File: config.mk
export PLATFORM = asap7
export DESIGN_NAME = pixel_line_arb
export DESIGN_NICKNAME = d
export VERILOG_FILES = /design/src/rtl/img_pkg.sv /design/src/rtl/pixel_line_arb.sv
export SDC_FILE = /design/constraint.sdc
export NUM_CORES = 1
export LEC_CHECK = 0
export ABC_AREA = 1
export BUFFER_PORTS_ARGS = -buffer_cell BUFx2_ASAP7_75t_R
export CAP_MARGIN = 5
export CORE_ASPECT_RATIO = 1.1
export CORE_MARGIN = 1
export CORE_UTILIZATION = 45
export CORNER = WC
export CTS_CLUSTER_SIZE = 10
export DETAILED_ROUTE_END_ITERATION = 10
export PLACE_DENSITY = 0.84
export SLEW_MARGIN = 25
export SYNTH_ARGS = -nofsm -noshare
export SYNTH_HDL_FRONTEND = slang
export SYNTH_SLANG_ARGS = --single-unit
File: constraint.sdc
# times in ps, capacitances in fF
create_clock -name HCLK -period 415 [get_ports HCLK]
set_clock_uncertainty 10 [all_clocks]
set_input_delay 83 -clock HCLK [delete_from_list [all_inputs] [get_ports HCLK]]
set_output_delay 83 -clock HCLK [all_outputs]
set_load 5 [all_outputs]
File: src/rtl/img_pkg.sv
// ---------------------------------------------------------------------------
// img_pkg
// Shared definitions for the image pipeline blocks: pixel-pair layout,
// arbiter state encoding, default frame geometry and a counter-width helper.
// ---------------------------------------------------------------------------
package img_pkg;

   // A pixel pair is {R0,G0,B0,R1,G1,B1}, eight bits per channel.
   localparam int PIX_PAIR_W = 48;
   localparam int CH_W       = 8;
   localparam int R0_LSB     = 40;
   localparam int G0_LSB     = 32;
   localparam int B0_LSB     = 24;
   localparam int R1_LSB     = 16;
   localparam int G1_LSB     = 8;
   localparam int B1_LSB     = 0;

   // Frame geometry of the existing image_read/image_write flow.
   localparam int DEF_WIDTH  = 768;
   localparam int DEF_HEIGHT = 512;
   localparam int DEF_GAP    = 4;

   typedef enum logic [1:0] {
      ST_IDLE = 2'd0,
      ST_XFER = 2'd1,
      ST_GAP  = 2'd2
   } arb_state_e;

   // Bits needed to count 0..n-1, never less than one bit.
   function automatic int cnt_w(input int n);
      return (n > 1) ? $clog2(n) : 1;
   endfunction

endpackage

File: src/rtl/pixel_line_arb.sv
// ---------------------------------------------------------------------------
// pixel_line_arb
// Shares one pixel-pair sink between two sources, one full image row at a
// time. A row owner is picked round-robin, its WIDTH/2 beats are forwarded
// through one register stage, then the sink stays idle for GAP cycles.
//
// Ports
//   HCLK, HRESETn            clock, asynchronous active-low reset
//   req0/req1                source has a full row ready
//   valid0/valid1            source presents a pixel pair (used only when granted)
//   pix0/pix1                packed pixel pair {R0,G0,B0,R1,G1,B1}
//   grant0/grant1            row ownership, one-hot or zero
//   data_write               output beat strobe
//   DATA_WRITE_R0..B1        registered pixel pair of the granted source
//   line_done/frame_done     pulses alongside the last beat of a row / frame
//   line_idx                 row currently being (or next to be) transferred
// ---------------------------------------------------------------------------
module pixel_line_arb
   import img_pkg::*;
#(
   parameter int WIDTH  = DEF_WIDTH,
   parameter int HEIGHT = DEF_HEIGHT,
   parameter int GAP    = DEF_GAP
)(
   input  logic                      HCLK,
   input  logic                      HRESETn,
   input  logic                      req0,
   input  logic                      req1,
   input  logic                      valid0,
   input  logic                      valid1,
   input  logic [PIX_PAIR_W-1:0]     pix0,
   input  logic [PIX_PAIR_W-1:0]     pix1,
   output logic                      grant0,
   output logic                      grant1,
   output logic                      data_write,
   output logic [CH_W-1:0]           DATA_WRITE_R0,
   output logic [CH_W-1:0]           DATA_WRITE_G0,
   output logic [CH_W-1:0]           DATA_WRITE_B0,
   output logic [CH_W-1:0]           DATA_WRITE_R1,
   output logic [CH_W-1:0]           DATA_WRITE_G1,
   output logic [CH_W-1:0]           DATA_WRITE_B1,
   output logic                      line_done,
   output logic                      frame_done,
   output logic [cnt_w(HEIGHT)-1:0]  line_idx
);

   localparam int BEATS  = WIDTH / 2;
   localparam int BEAT_W = cnt_w(BEATS);
   localparam int LINE_W = cnt_w(HEIGHT);
   localparam int GAP_W  = cnt_w(GAP);

   localparam logic [BEAT_W-1:0] BEAT_LAST = BEAT_W'(BEATS - 1);
   localparam logic [LINE_W-1:0] LINE_LAST = LINE_W'(HEIGHT - 1);
   localparam logic [GAP_W-1:0]  GAP_LAST  = GAP_W'((GAP > 0) ? GAP - 1 : 0);

   if ((WIDTH % 2) != 0 || WIDTH < 2 || HEIGHT < 1 || GAP < 0) begin : g_bad_params
      $error("pixel_line_arb: WIDTH must be even and >= 2, HEIGHT >= 1, GAP >= 0");
   end

   arb_state_e              r_state;
   arb_state_e              w_state_nxt;
   logic                    r_grant0;
   logic                    r_grant1;
   logic                    w_grant0_nxt;
   logic                    w_grant1_nxt;
   logic [BEAT_W-1:0]       r_beat_cnt;
   logic [BEAT_W-1:0]       w_beat_nxt;
   logic [GAP_W-1:0]        r_gap_cnt;
   logic [GAP_W-1:0]        w_gap_nxt;
   logic                    r_last_served;
   logic                    w_last_srv_nxt;
   logic [LINE_W-1:0]       r_line_idx;
   logic [LINE_W-1:0]       w_line_nxt;
   logic                    w_pick1;

   logic                    r_data_write;
   logic [PIX_PAIR_W-1:0]   r_pix;
   logic                    r_line_done;
   logic                    r_frame_done;

   logic                    w_accept;
   logic                    w_last_beat;
   logic [PIX_PAIR_W-1:0]   w_pix_sel;

   // Grants are only ever high in XFER, so a granted valid is a beat.
   assign w_accept    = (r_grant0 & valid0) | (r_grant1 & valid1);
   assign w_last_beat = w_accept & (r_beat_cnt == BEAT_LAST);
   assign w_pix_sel   = r_grant1 ? pix1 : pix0;

   // -------------------------------------------------------------------------
   // Next-state and arbitration
   // -------------------------------------------------------------------------
   always_comb begin
      // NOTE: every signal takes its hold value first, so no path through the
      // case can leave one unassigned and infer a latch.
      w_state_nxt    = r_state;
      w_grant0_nxt   = r_grant0;
      w_grant1_nxt   = r_grant1;
      w_beat_nxt     = r_beat_cnt;
      w_gap_nxt      = r_gap_cnt;
      w_last_srv_nxt = r_last_served;
      w_line_nxt     = r_line_idx;
      w_pick1        = 1'b0;

      case (r_state)
         ST_IDLE: begin
            if (req0 | req1) begin
               // Source 1 wins alone, or on a tie when source 0 was served last.
               w_pick1      = req1 & (~req0 | ~r_last_served);
               w_grant0_nxt = ~w_pick1;
               w_grant1_nxt = w_pick1;
               w_beat_nxt   = '0;
               w_state_nxt  = ST_XFER;
            end
         end

         ST_XFER: begin
            if (w_last_beat) begin
               w_beat_nxt     = '0;
               w_gap_nxt      = '0;
               w_grant0_nxt   = 1'b0;
               w_grant1_nxt   = 1'b0;
               w_last_srv_nxt = r_grant1;
               w_line_nxt     = (r_line_idx == LINE_LAST) ? '0 : r_line_idx + LINE_W'(1);
               w_state_nxt    = (GAP == 0) ? ST_IDLE : ST_GAP;
            end else if (w_accept) begin
               w_beat_nxt = r_beat_cnt + BEAT_W'(1);
            end
         end

         ST_GAP: begin
            if (r_gap_cnt == GAP_LAST) begin
               w_gap_nxt   = '0;
               w_state_nxt = ST_IDLE;
            end else begin
               w_gap_nxt = r_gap_cnt + GAP_W'(1);
            end
         end

         default: begin
            w_state_nxt  = ST_IDLE;
            w_grant0_nxt = 1'b0;
            w_grant1_nxt = 1'b0;
         end
      endcase
   end

   // -------------------------------------------------------------------------
   // State register
   // -------------------------------------------------------------------------
   always_ff @(posedge HCLK or negedge HRESETn) begin
      if (!HRESETn) begin
         r_state <= ST_IDLE;
      end else begin
         // NOTE: non-blocking so every register samples pre-edge values,
         // independent of block ordering.
         r_state <= w_state_nxt;
      end
   end

   // -------------------------------------------------------------------------
   // Control counters
   // -------------------------------------------------------------------------
   always_ff @(posedge HCLK or negedge HRESETn) begin
      if (!HRESETn) begin
         r_grant0      <= 1'b0;
         r_grant1      <= 1'b0;
         r_beat_cnt    <= '0;
         r_gap_cnt     <= '0;
         r_last_served <= 1'b1;
         r_line_idx    <= '0;
      end else begin
         r_grant0      <= w_grant0_nxt;
         r_grant1      <= w_grant1_nxt;
         r_beat_cnt    <= w_beat_nxt;
         r_gap_cnt     <= w_gap_nxt;
         r_last_served <= w_last_srv_nxt;
         r_line_idx    <= w_line_nxt;
      end
   end

   // -------------------------------------------------------------------------
   // Output stage: one register between the granted source and the sink
   // -------------------------------------------------------------------------
   always_ff @(posedge HCLK or negedge HRESETn) begin
      if (!HRESETn) begin
         // NOTE: the pixel register is reset too, because the sink sees
         // DATA_WRITE_* as 0x00 until the first beat; it is a single flop
         // bank, not a memory, so the reset costs nothing in timing.
         r_data_write <= 1'b0;
         r_pix        <= '0;
         r_line_done  <= 1'b0;
         r_frame_done <= 1'b0;
      end else begin
         r_data_write <= w_accept;
         if (w_accept) begin
            r_pix <= w_pix_sel;
         end
         r_line_done  <= w_last_beat;
         r_frame_done <= w_last_beat & (r_line_idx == LINE_LAST);
      end
   end

   assign grant0        = r_grant0;
   assign grant1        = r_grant1;
   assign data_write    = r_data_write;
   assign DATA_WRITE_R0 = r_pix[R0_LSB +: CH_W];
   assign DATA_WRITE_G0 = r_pix[G0_LSB +: CH_W];
   assign DATA_WRITE_B0 = r_pix[B0_LSB +: CH_W];
   assign DATA_WRITE_R1 = r_pix[R1_LSB +: CH_W];
   assign DATA_WRITE_G1 = r_pix[G1_LSB +: CH_W];
   assign DATA_WRITE_B1 = r_pix[B1_LSB +: CH_W];
   assign line_done     = r_line_done;
   assign frame_done    = r_frame_done;
   assign line_idx      = r_line_idx;

endmodule

==> results of run 1 <==
-- metal layers --
| metal | track usage (%) | wire length (µm) |
|---|---|---|
| M6 | 0 | 0 |
| M7 | 0 | 0 |
| M2 | 18.83 | 488 |
| M5 | 3.828 | 89 |
| M3 | 17.80 | 674 |
| M4 | 2.738 | 130 |
-- worst paths after layout --
kind,endpoint,slack (ps),start
worst max-delay path,r_pix[7]$_DFFE_PN0P_,0.3,grant1$_DFFE_PN0P_
worst min-delay path,r_state[1]$_DFFE_PN0P_,1,HRESETn
worst max register to register,r_pix[7]$_DFFE_PN0P_,0.3,grant1$_DFFE_PN0P_
worst min register to register,r_beat_cnt[1]$_DFFE_PN0P_,75,r_beat_cnt[1]$_DFFE_PN0P_
max in group asynchronous,line_idx[1]$_DFFE_PN0P_,254,HRESETn
min in group HCLK,grant1$_DFFE_PN0P_,27,req0
-- critical path, stage by stage (launching register included) --
cell	delay, ps
DFFASRHQNx1	104
BUFx3	39
OAI22x1	55
BUFx10	73
NOR2x1	38
AO21x1	41
-- metrics by stage --
| stage | power, mW | setup slack, ps | instances |
|---|---|---|---|
| 6_report | 0.4864 | 0.3078 | 834 |
| 4_1_cts | 0.4876 | 4.165 | 830 |
| 5_1_grt | 0.5038 | 1.626 | 834 |
| 2_1_floorplan | 0.3185 | 25.22 | 563 |
| 3_3_place_gp | 0.3669 | 9.823 | 808 |
| 3_5_place_dp | 0.3693 | -2.522 | 808 |
-- cell usage after synthesis, types with 2 or more instances --
cell type,count
AOI21x1,7
NAND2x2,3
AO21x1,102
NAND2x1,19
BUFx3,2
NAND3x1,4
BUFx2,19
OR3x1,2
DFFASRHQNx1,76
OAI21x1,24
OA21x2,3
AND2x2,54
XOR2x2,11
NOR2x1,67
INVx1,84
-- power by group through the flow --
stage	clock [mW]	sequential [mW]	combinational (mW)
finish	0.119	0.188	0.179
floorplan	0	0.191	0.127
CTS	0.121	0.188	0.179
global route	0.126	0.190	0.188
detailed placement	0	0.192	0.178
global placement	0	0.191	0.176
-- layout make-up --
| class | instances | area (µm²) | share of cell area (%) |
|---|---|---|---|
| Multi-Input combinational cell | 304 | 29.35 | 34.95 |
| Sequential cell | 76 | 28.81 | 34.31 |
| Timing Repair Buffer | 187 | 14.19 | 16.90 |
| Inverter | 85 | 3.762 | 4.480 |
| Tie cell | 76 | 3.324 | 3.959 |
| Tap cell | 90 | 2.624 | 3.126 |
| Clock buffer | 14 | 1.750 | 2.084 |
| Clock inverter | 2 | 0.1604 | 0.1910 |
-- registers in the layout, summed over array words and instances (netlist names) --
name and cells:
line_done 1, grant0 1, r_beat_cnt 9, line_idx 9
r_pix 48, data_write 1, grant1 1, r_state 2
r_last_served 1, frame_done 1, r_gap_cnt 2
-- cell families (layout without fill, tap and decap cells) --
kind of cell	Yosys count	in the layout	share of synthesized area (%)
AND/OR/NAND/NOR	153	153	22.22
AO/OA/AOI/OAI	140	140	21.12
flip-flops	76	76	45.27
other	1	76	0.06873
buffers and inverters	107	288	8.545
XOR/XNOR	11	11	2.772
-- repair_timing --
| item | 4_1_cts | 5_1_grt |
|---|---|---|
| pin swaps | 1 | 0 |
| resized for setup | 3 | 3 |
| hold endpoints to repair | 0 | 0 |
| setup buffers | 6 | 4 |
| hold buffers | 0 | 0 |
| endpoints found under the setup margin | 3 | 26 |
==> impl_metrics.toml, run 1 <==
[run_status]
status = "complete, no violations"

[synth]
synth.area.top_cells = "DFFASRHQNx1 45%, AO21x1 14%, NOR2x1 9.2%"
yosys_register_bits = 76
syn_area_per_cell_um2 = 0.1304
yosysWarnings = 1
seq_area_frac_synth_pct = 45.27
synthArstFlopShare_pct = 100.0
synthDominantCellAreaShare_pct = 45.27
synth_cells = 488
synthFlopType = "DFFASRHQNx1"
netlist_area_um2 = 63.64
synth_top_cell_by_area = "DFFASRHQNx1"
synth.distinct_cells = 26

[placed_design]
port_buffers = 163
dpl.hpwl_mm = 1.062
dpl-instance-area_um2 = 81.01
gp_congestion = 0.5356

[global_route]
grt_pass1_wl_mm = 2.225
grt_pass1_vias = 4839
grt_max_degree = 68
gr-total-overflow = 0
track_usage_pct = 8.807

[drt]
ant_nets = 0
drt_iter0_drc = 123
vias_per_cell = 5.881
num_vias = 4905
wire_per_inst_um = 1.658
first_pass_iters = 2
drc_errors = 0
drt_wl_total_mm = 1.383

[power]
p_per_area_nw_per_um2 = 5793
pwr-share-seq_pct = 38.7
combPwrFrac_pct = 36.9
swShare_pct = 36.26
p_leak_nw = 856.1
clock_power_share_pct = 24.5
p_switching_uw = 176.4
vdd_drop_max_v = 0.003354
intPower_uw = 309.2

[setup_path]
cp-end-kind = "register"
critPathArrivalTime_ps = 486
reg2reg_depth = 5
path_class = "reg2reg"
crit_fanout = 67
required_ps = 487
critPathLaunchType = "register"

[finish]
final_area_um2 = 83.97
final_core_util_pct = 61.23
final_common_cell = "BUFx2"
layout-drive-gt1-share_pct = 37.37
num_antenna_cells = 0
nets = 841
syn2layout_area_growth_pct = 31.94
fillCellCount = 740
final_cell_mix = "174 x BUFx2, 102 x AO21x1, 82 x INVx1"

[timing]
hold_viol_final = 0
final.min_clock_period_ps = 414.7
finalCritPeriodShare_pct = 99.93
holdWs_ps = 1.485
finalSetupViolCount = 0
setup_tns_ps = 0
fmax_ghz = 2.411
tightest_slew_ps = 187.7
relSlewSlack_pct = 41.33
rsz0062_at_grt = "no"
finalMaxSlewViolations = 0

[run]
drv_cap = 0

[floorplan]
initial_core_util_pct = 46.41
die_area_um2 = 193.0
coreArea_um2 = 137.1
rows = 45
ios = 164
die_x_um = 13.34
chipHeight_um = 14.47

[clocking]
cts_htree_levels = 3
cts_sinks = 76
cts-root-buf = "BUFx4"
clk_pin_slew_ps = 37
cts_inserted_buffers = 9
cts_tree = "done"
cts_buffer_depth = 2
clk_latency_ps = 91

[min_path]
hold_path.class = "in2async"
(Power assumes the default switching activity.)
==> inputs of run 2 (changes only) <==
--- a/constraint.sdc
+++ b/constraint.sdc
@@ -5,2 +5,2 @@
 set_output_delay 83 -clock HCLK [all_outputs]
-set_load 5 [all_outputs]
+set_load 0.5 [all_outputs]
==> run 2 against run 1 <==
First-iteration DRC count fell by 24%. Clock-buffer cell count is 2 higher. Worst hold slack improved by 17 ps. Global-route usage is 0.071 points lower. Combinational power shrank 19%. Sequential cell count did not move. Register-to-register slack improved by 9 ps. Non-clock buffer count stayed put. Clock power shrank 5%. Critical path depth did not move. Highest routed layer unchanged.
==> impl_metrics.toml, run 2 (synthesis gave the netlist of run 1 again) <==
[drt]
drt_iter0_drc = 94
ant_nets = 0
wire_per_inst_um = 1.654
first_pass_iters = 3
drc_errors = 0
drt_wl_total_mm = 1.381
num_vias = 5007
vias_per_cell = 5.996

[placed_design]
pre_cts_ws_ps = -4.002
gp_congestion = 0.5448
dp_cells = 809
port_buffers = 163
dpl-instance-area_um2 = 81.09
dpl.hpwl_mm = 1.079

[clocking]
cts_inserted_buffers = 9
cts_sinks = 76
cts_buffer_depth = 2
cts-root-buf = "BUFx4"
cts_tree = "done"
clk_latency_ps = 90
clk_pin_slew_ps = 36
cts_htree_levels = 3

[timing]
fmax_ghz = 2.463
hold_viol_final = 0
final.min_clock_period_ps = 406.1
holdWs_ps = 18.84
finalMaxSlewViolations = 0
finalSetupViolCount = 0
relSlewSlack_pct = 54.71
finalCritPeriodShare_pct = 97.85
tightest_slew_ps = 144.9
setup_ws_ps = 8.912

[floorplan]
die_area_um2 = 193.0
ios = 164
rows = 45
die_x_um = 13.34
chipHeight_um = 14.47
initial_core_util_pct = 46.41
coreArea_um2 = 137.1

[finish]
largest_reg_flops = 48
final_cell_mix = "179 x BUFx2, 102 x AO21x1, 82 x INVx1"
layout-drive-gt1-share_pct = 37.58
final_cells = 835
final_common_cell = "BUFx2"
nets = 842
regMostFlops = "r_pix"
syn2layout_area_growth_pct = 32.30
num_antenna_cells = 0
final_area_um2 = 84.20

[setup_path]
crit_fanout = 71
critPathLaunchType = "register"
cp-end-kind = "register"
crit_chain = "BUFx3 > OAI22x1 > BUFx10 > NOR2x1 > AO21x1"
path_class = "reg2reg"
slowest_stage = "DFFASRHQNx1"
critical-path-top-delay-family = "buffers and inverters"
required_ps = 488
critPathArrivalTime_ps = 479
path_buf_inv = 2
max_stage_delay_ps = 107

[power]
fin_total_pwr_uw = 446.1
p_leak_nw = 852.1
vdd_drop_max_v = 0.003215
combPwrFrac_pct = 32.5
intPower_uw = 306.5
pwr-share-seq_pct = 42.1
swShare_pct = 31.09
p_per_area_nw_per_um2 = 5298
p_switching_uw = 138.7
clock_power_share_pct = 25.4

[run]
drv_cap = 0

[global_route]
grt_pass1_vias = 4835
grt_pass1_wl_mm = 2.208
gr-total-overflow = 0
track_usage_pct = 8.736
grt_max_degree = 72

[min_path]
hold_path.class = "in2async"

[run_status]
status = "complete, no violations"
[run 2: path summary, 6_finish.rpt]
| path | startpoint | to | slack (ps) | depth (start not counted) |
|---|---|---|---|---|
| setup / recovery | grant1$_DFFE_PN0P_ | r_pix[1]$_DFFE_PN0P_ | 9 | 5 |
| hold / removal | HRESETn | r_pix[2]$_DFFE_PN0P_ | 19 | 2 |
| setup reg to reg | grant1$_DFFE_PN0P_ | r_pix[1]$_DFFE_PN0P_ | 9 | 5 |
| hold reg to reg | line_idx[2]$_DFFE_PN0P_ | line_idx[2]$_DFFE_PN0P_ | 73 | 1 |
| max in group asynchronous | HRESETn | r_pix[24]$_DFFE_PN0P_ | 244 | 3 |
| min in group HCLK | req0 | grant1$_DFFE_PN0P_ | 26 | 3 |
[run 2: metal layers]
| layer | wire length, µm | part of all wire (%) | vias up | global-route usage (%) |
|---|---|---|---|---|
| M2 | 486 | 35 | 2617 | 19.16 |
| M3 | 663 | 48 | 340 | 17.17 |
| M4 | 133 | 9.6 | 108 | 2.327 |
| M7 | 0 | 0 | - | 0 |
| M6 | 0 | 0 | 0 | 0 |
| M1 | - | - | 1942 | - |
| M5 | 98 | 7.1 | 0 | 4.339 |
[run 2: final cells by class]
cell class	instances	area, µm²
timing repair buffer	187	14.10
sequential	76	28.81
inverter	85	3.849
tap	90	2.624
fill	727	52.93
tie	76	3.324
clock buffer	16	1.793
multi-input combinational	305	29.70
[run 2: worst reg2reg max path, stage delays in order (launching register included)]
cell	delay, ps
DFFASRHQNx1	107
BUFx3	40
OAI22x1	54
BUFx10	80
NOR2x1	68
AO21x1	39
[run 2: power by group through the flow]
stage | sequential (mW) | combinational (mW) | clock (mW)
after CTS | 0.188 | 0.145 | 0.115
after detailed placement | 0.192 | 0.143 | 0
final | 0.188 | 0.145 | 0.113
after global routing | 0.190 | 0.154 | 0.121
after floorplan | 0.191 | 0.0921 | 0
after global placement | 0.191 | 0.141 | 0
[run 2: timing repair]
action / CTS / global route
pin swaps: 0 / 1
gates resized for setup: 4 / 10
hold buffers: 1 / 0
hold endpoints to repair: 26 / 0
cloned: 0 / 1
setup buffers: 1 / 7
setup endpoints to repair: 3 / 59
[run 2: metrics by stage]
step | util [%] | TNS [ps]
3_5_place_dp | 59.14 | -7.391
2_1_floorplan | - | 0
3_3_place_gp | 59.14 | 0
5_1_grt | 61.40 | -6.661
4_1_cts | 60.63 | -5.280
6_report | 61.40 | 0
==> inputs of run 3 (changes only) <==
- CORE_UTILIZATION: 45 -> 50
- PLACE_DENSITY: 0.84 -> 0.9
==> run 3 against run 2 <==
Total power down 0.89%. Sequential power hardly changed. Sequential share of layout area is 0.17 points higher. Critical path depth down 1. Via count is 0.22% higher. Clock-buffer cell count fell by 5. Setup slack worse by 0.70 ps. Maximum frequency decreased by 0.17%. Largest cell class unchanged. Largest power group unchanged. Highest routed layer unchanged.
==> impl_metrics.toml, run 3 (synthesis gave the netlist of run 1 again) <==
[finish]
regArea_um2 = 28.81
final_cell_mix = "179 x BUFx2, 102 x AO21x1, 83 x INVx1"
final_common_cell = "BUFx2"
nets = 842
largest_reg_flops = 48
syn2layout_area_growth_pct = 31.66
regMostFlops = "r_pix"
layout-drive-gt1-share_pct = 37.32
final_area_um2 = 83.79
fillCellCount = 616
final_core_util_pct = 67.50
multiInputGateArea_um2 = 29.35
num_antenna_cells = 0

[timing]
relSlewSlack_pct = 47.44
setup_tns_ps = 0
final.min_clock_period_ps = 406.8
finalCritPeriodShare_pct = 98.02
fmax_ghz = 2.458
finalSetupViolCount = 0
hold_viol_final = 0
setup_ws_ps = 8.210
tightest_slew_ps = 168.2
finalMaxSlewViolations = 0
rsz0062_at_grt = "no"

[power]
pwr-share-seq_pct = 42.6
p_per_area_nw_per_um2 = 5276
intPower_uw = 295.7
p_switching_uw = 145.6
p_leak_nw = 846.2
combPwrFrac_pct = 33.1
vdd_drop_max_v = 0.003238
clock_power_share_pct = 24.3
swShare_pct = 32.93

[global_route]
gr-usage-m4_pct = 3.103
grt_util_m3_pct = 19.08
grt_max_degree = 52
gr-total-overflow = 0
grt_pass1_wl_mm = 2.238
track_usage_pct = 9.653
busiest_layer = "M2"
grt_pass1_vias = 4851
use_m2_pct = 21.25

[setup_path]
path_class = "reg2reg"
slowest_stage = "BUFx4"
crit_chain = "OAI22x1 > BUFx4 > NOR2x1 > AO21x1"
cp-end-kind = "register"
critPathLaunchType = "register"
max_stage_delay_ps = 118
r2r_end = "r_pix[31]$_DFFE_PN0P_"
crit_fanout = 46
r2r_start = "grant1$_DFFE_PN0P_"
critPathArrivalTime_ps = 483
required_ps = 491
reg2reg_slack_ps = 8
reg2reg_depth = 4

[drt]
routed-wl-m3_um = 671
ant_nets = 0
drt_wl_total_mm = 1.407
vias_per_cell = 6.039
num_vias = 5018
first_pass_iters = 3
wl_m4_um = 173
drc_errors = 0
wl_m2_um = 478
drt_iter0_drc = 93
wire_per_inst_um = 1.693

[floorplan]
ios = 164
chipHeight_um = 13.83
coreArea_um2 = 124.1
die_area_um2 = 176.4
initial_core_util_pct = 51.27
die_x_um = 12.76
rows = 43

[min_path]
hold_path.class = "in2async"

[run]
drv_cap = 0

[clocking]
cts_inserted_buffers = 9
cts_sinks = 76
cts_buffer_depth = 2
cts-root-buf = "BUFx4"
cts_tree = "done"
clk_latency_ps = 92
clk_pin_slew_ps = 37
cts_htree_levels = 3

[placed_design]
gp_congestion = 0.5579
dpl-instance-area_um2 = 81.27
pre_cts_ws_ps = 0.7270
dpl.hpwl_mm = 1.109
port_buffers = 163

[run_status]
status = "complete, no violations"
==> run 3: cell types whose count changed in the layout (fill, tap and decap cells not counted), moves of 2 or more <==
cell / delta
INVx4: +2
BUFx4: +2
BUFx3: -8
BUFx6f: +2
BUFx10: -3
INVx3: +2
==> run 3: worst max-delay path, delay by kind of cell (launching register included) <==
| family | cells | cell delay, ps |
|---|---|---|
| buf+inv | 1 | 118 |
| simple gates | 1 | 40 |
| compound gates | 2 | 105 |
| flops | 1 | 114 |
==> run 3: cell type report <==
type | instances | share of cell area, %
multi-input combinational | 304 | 35.03
sequential | 76 | 34.38
timing repair buffer | 188 | 17.14
inverter | 85 | 4.472
tie | 76 | 3.967
tap | 86 | 2.993
clock buffer | 11 | 1.514
clock inverter | 5 | 0.5046
==> run 3: timing repair <==
action                                 4_1_cts  5_1_grt
resized for setup                            2        1
setup endpoints to repair                    1       24
endpoints found under the hold margin       28        0
hold buffers                                 1        0
setup buffers                                0        2
gates cloned                                 0        1
pin swaps                                    0        0
==> run 3: worst max path at each step <==
stage,startpoint,to,slack [ps],cells past startpoint
global placement,valid1,r_pix[25]$_DFFE_PN0P_,12,6
detailed placement,valid1,r_pix[31]$_DFFE_PN0P_,0.7,6
CTS,grant1$_DFFE_PN0P_,grant1,3,3
finish,grant1$_DFFE_PN0P_,r_pix[31]$_DFFE_PN0P_,8,4
global route,grant1$_DFFE_PN0P_,r_pix[26]$_DFFE_PN0P_,0.6,4
floorplan,r_beat_cnt[2]$_DFFE_PN0P_,line_idx[4]$_DFFE_PN0P_,25,7
==> run 3: per-layer routing <==
metal | part of all wire (%) | vias to the layer above
M1 | - | 1941
M2 | 34 | 2644
M3 | 48 | 346
M4 | 12 | 87
M5 | 5.9 | 0
M6 | 0 | 0
M7 | 0 | -
==> run 3: power by group through the flow <==
| stage | logic (mW) | registers (mW) | clock network [mW] |
|---|---|---|---|
| 6_report | 0.146 | 0.188 | 0.107 |
| 5_1_grt | 0.154 | 0.190 | 0.114 |
| 4_1_cts | 0.145 | 0.188 | 0.109 |
| 3_5_place_dp | 0.144 | 0.192 | 0 |
| 3_3_place_gp | 0.141 | 0.191 | 0 |
| 2_1_floorplan | 0.0921 | 0.191 | 0 |
==> run 3: stage by stage <==
stage,std cells,hold WS [ps],power (mW)
6_report,831,13.31,0.4421
5_1_grt,831,11.82,0.4587
4_1_cts,826,16.97,0.4422
3_5_place_dp,809,72.36,0.3358
3_3_place_gp,809,72.12,0.3318
2_1_floorplan,563,30.16,0.2832
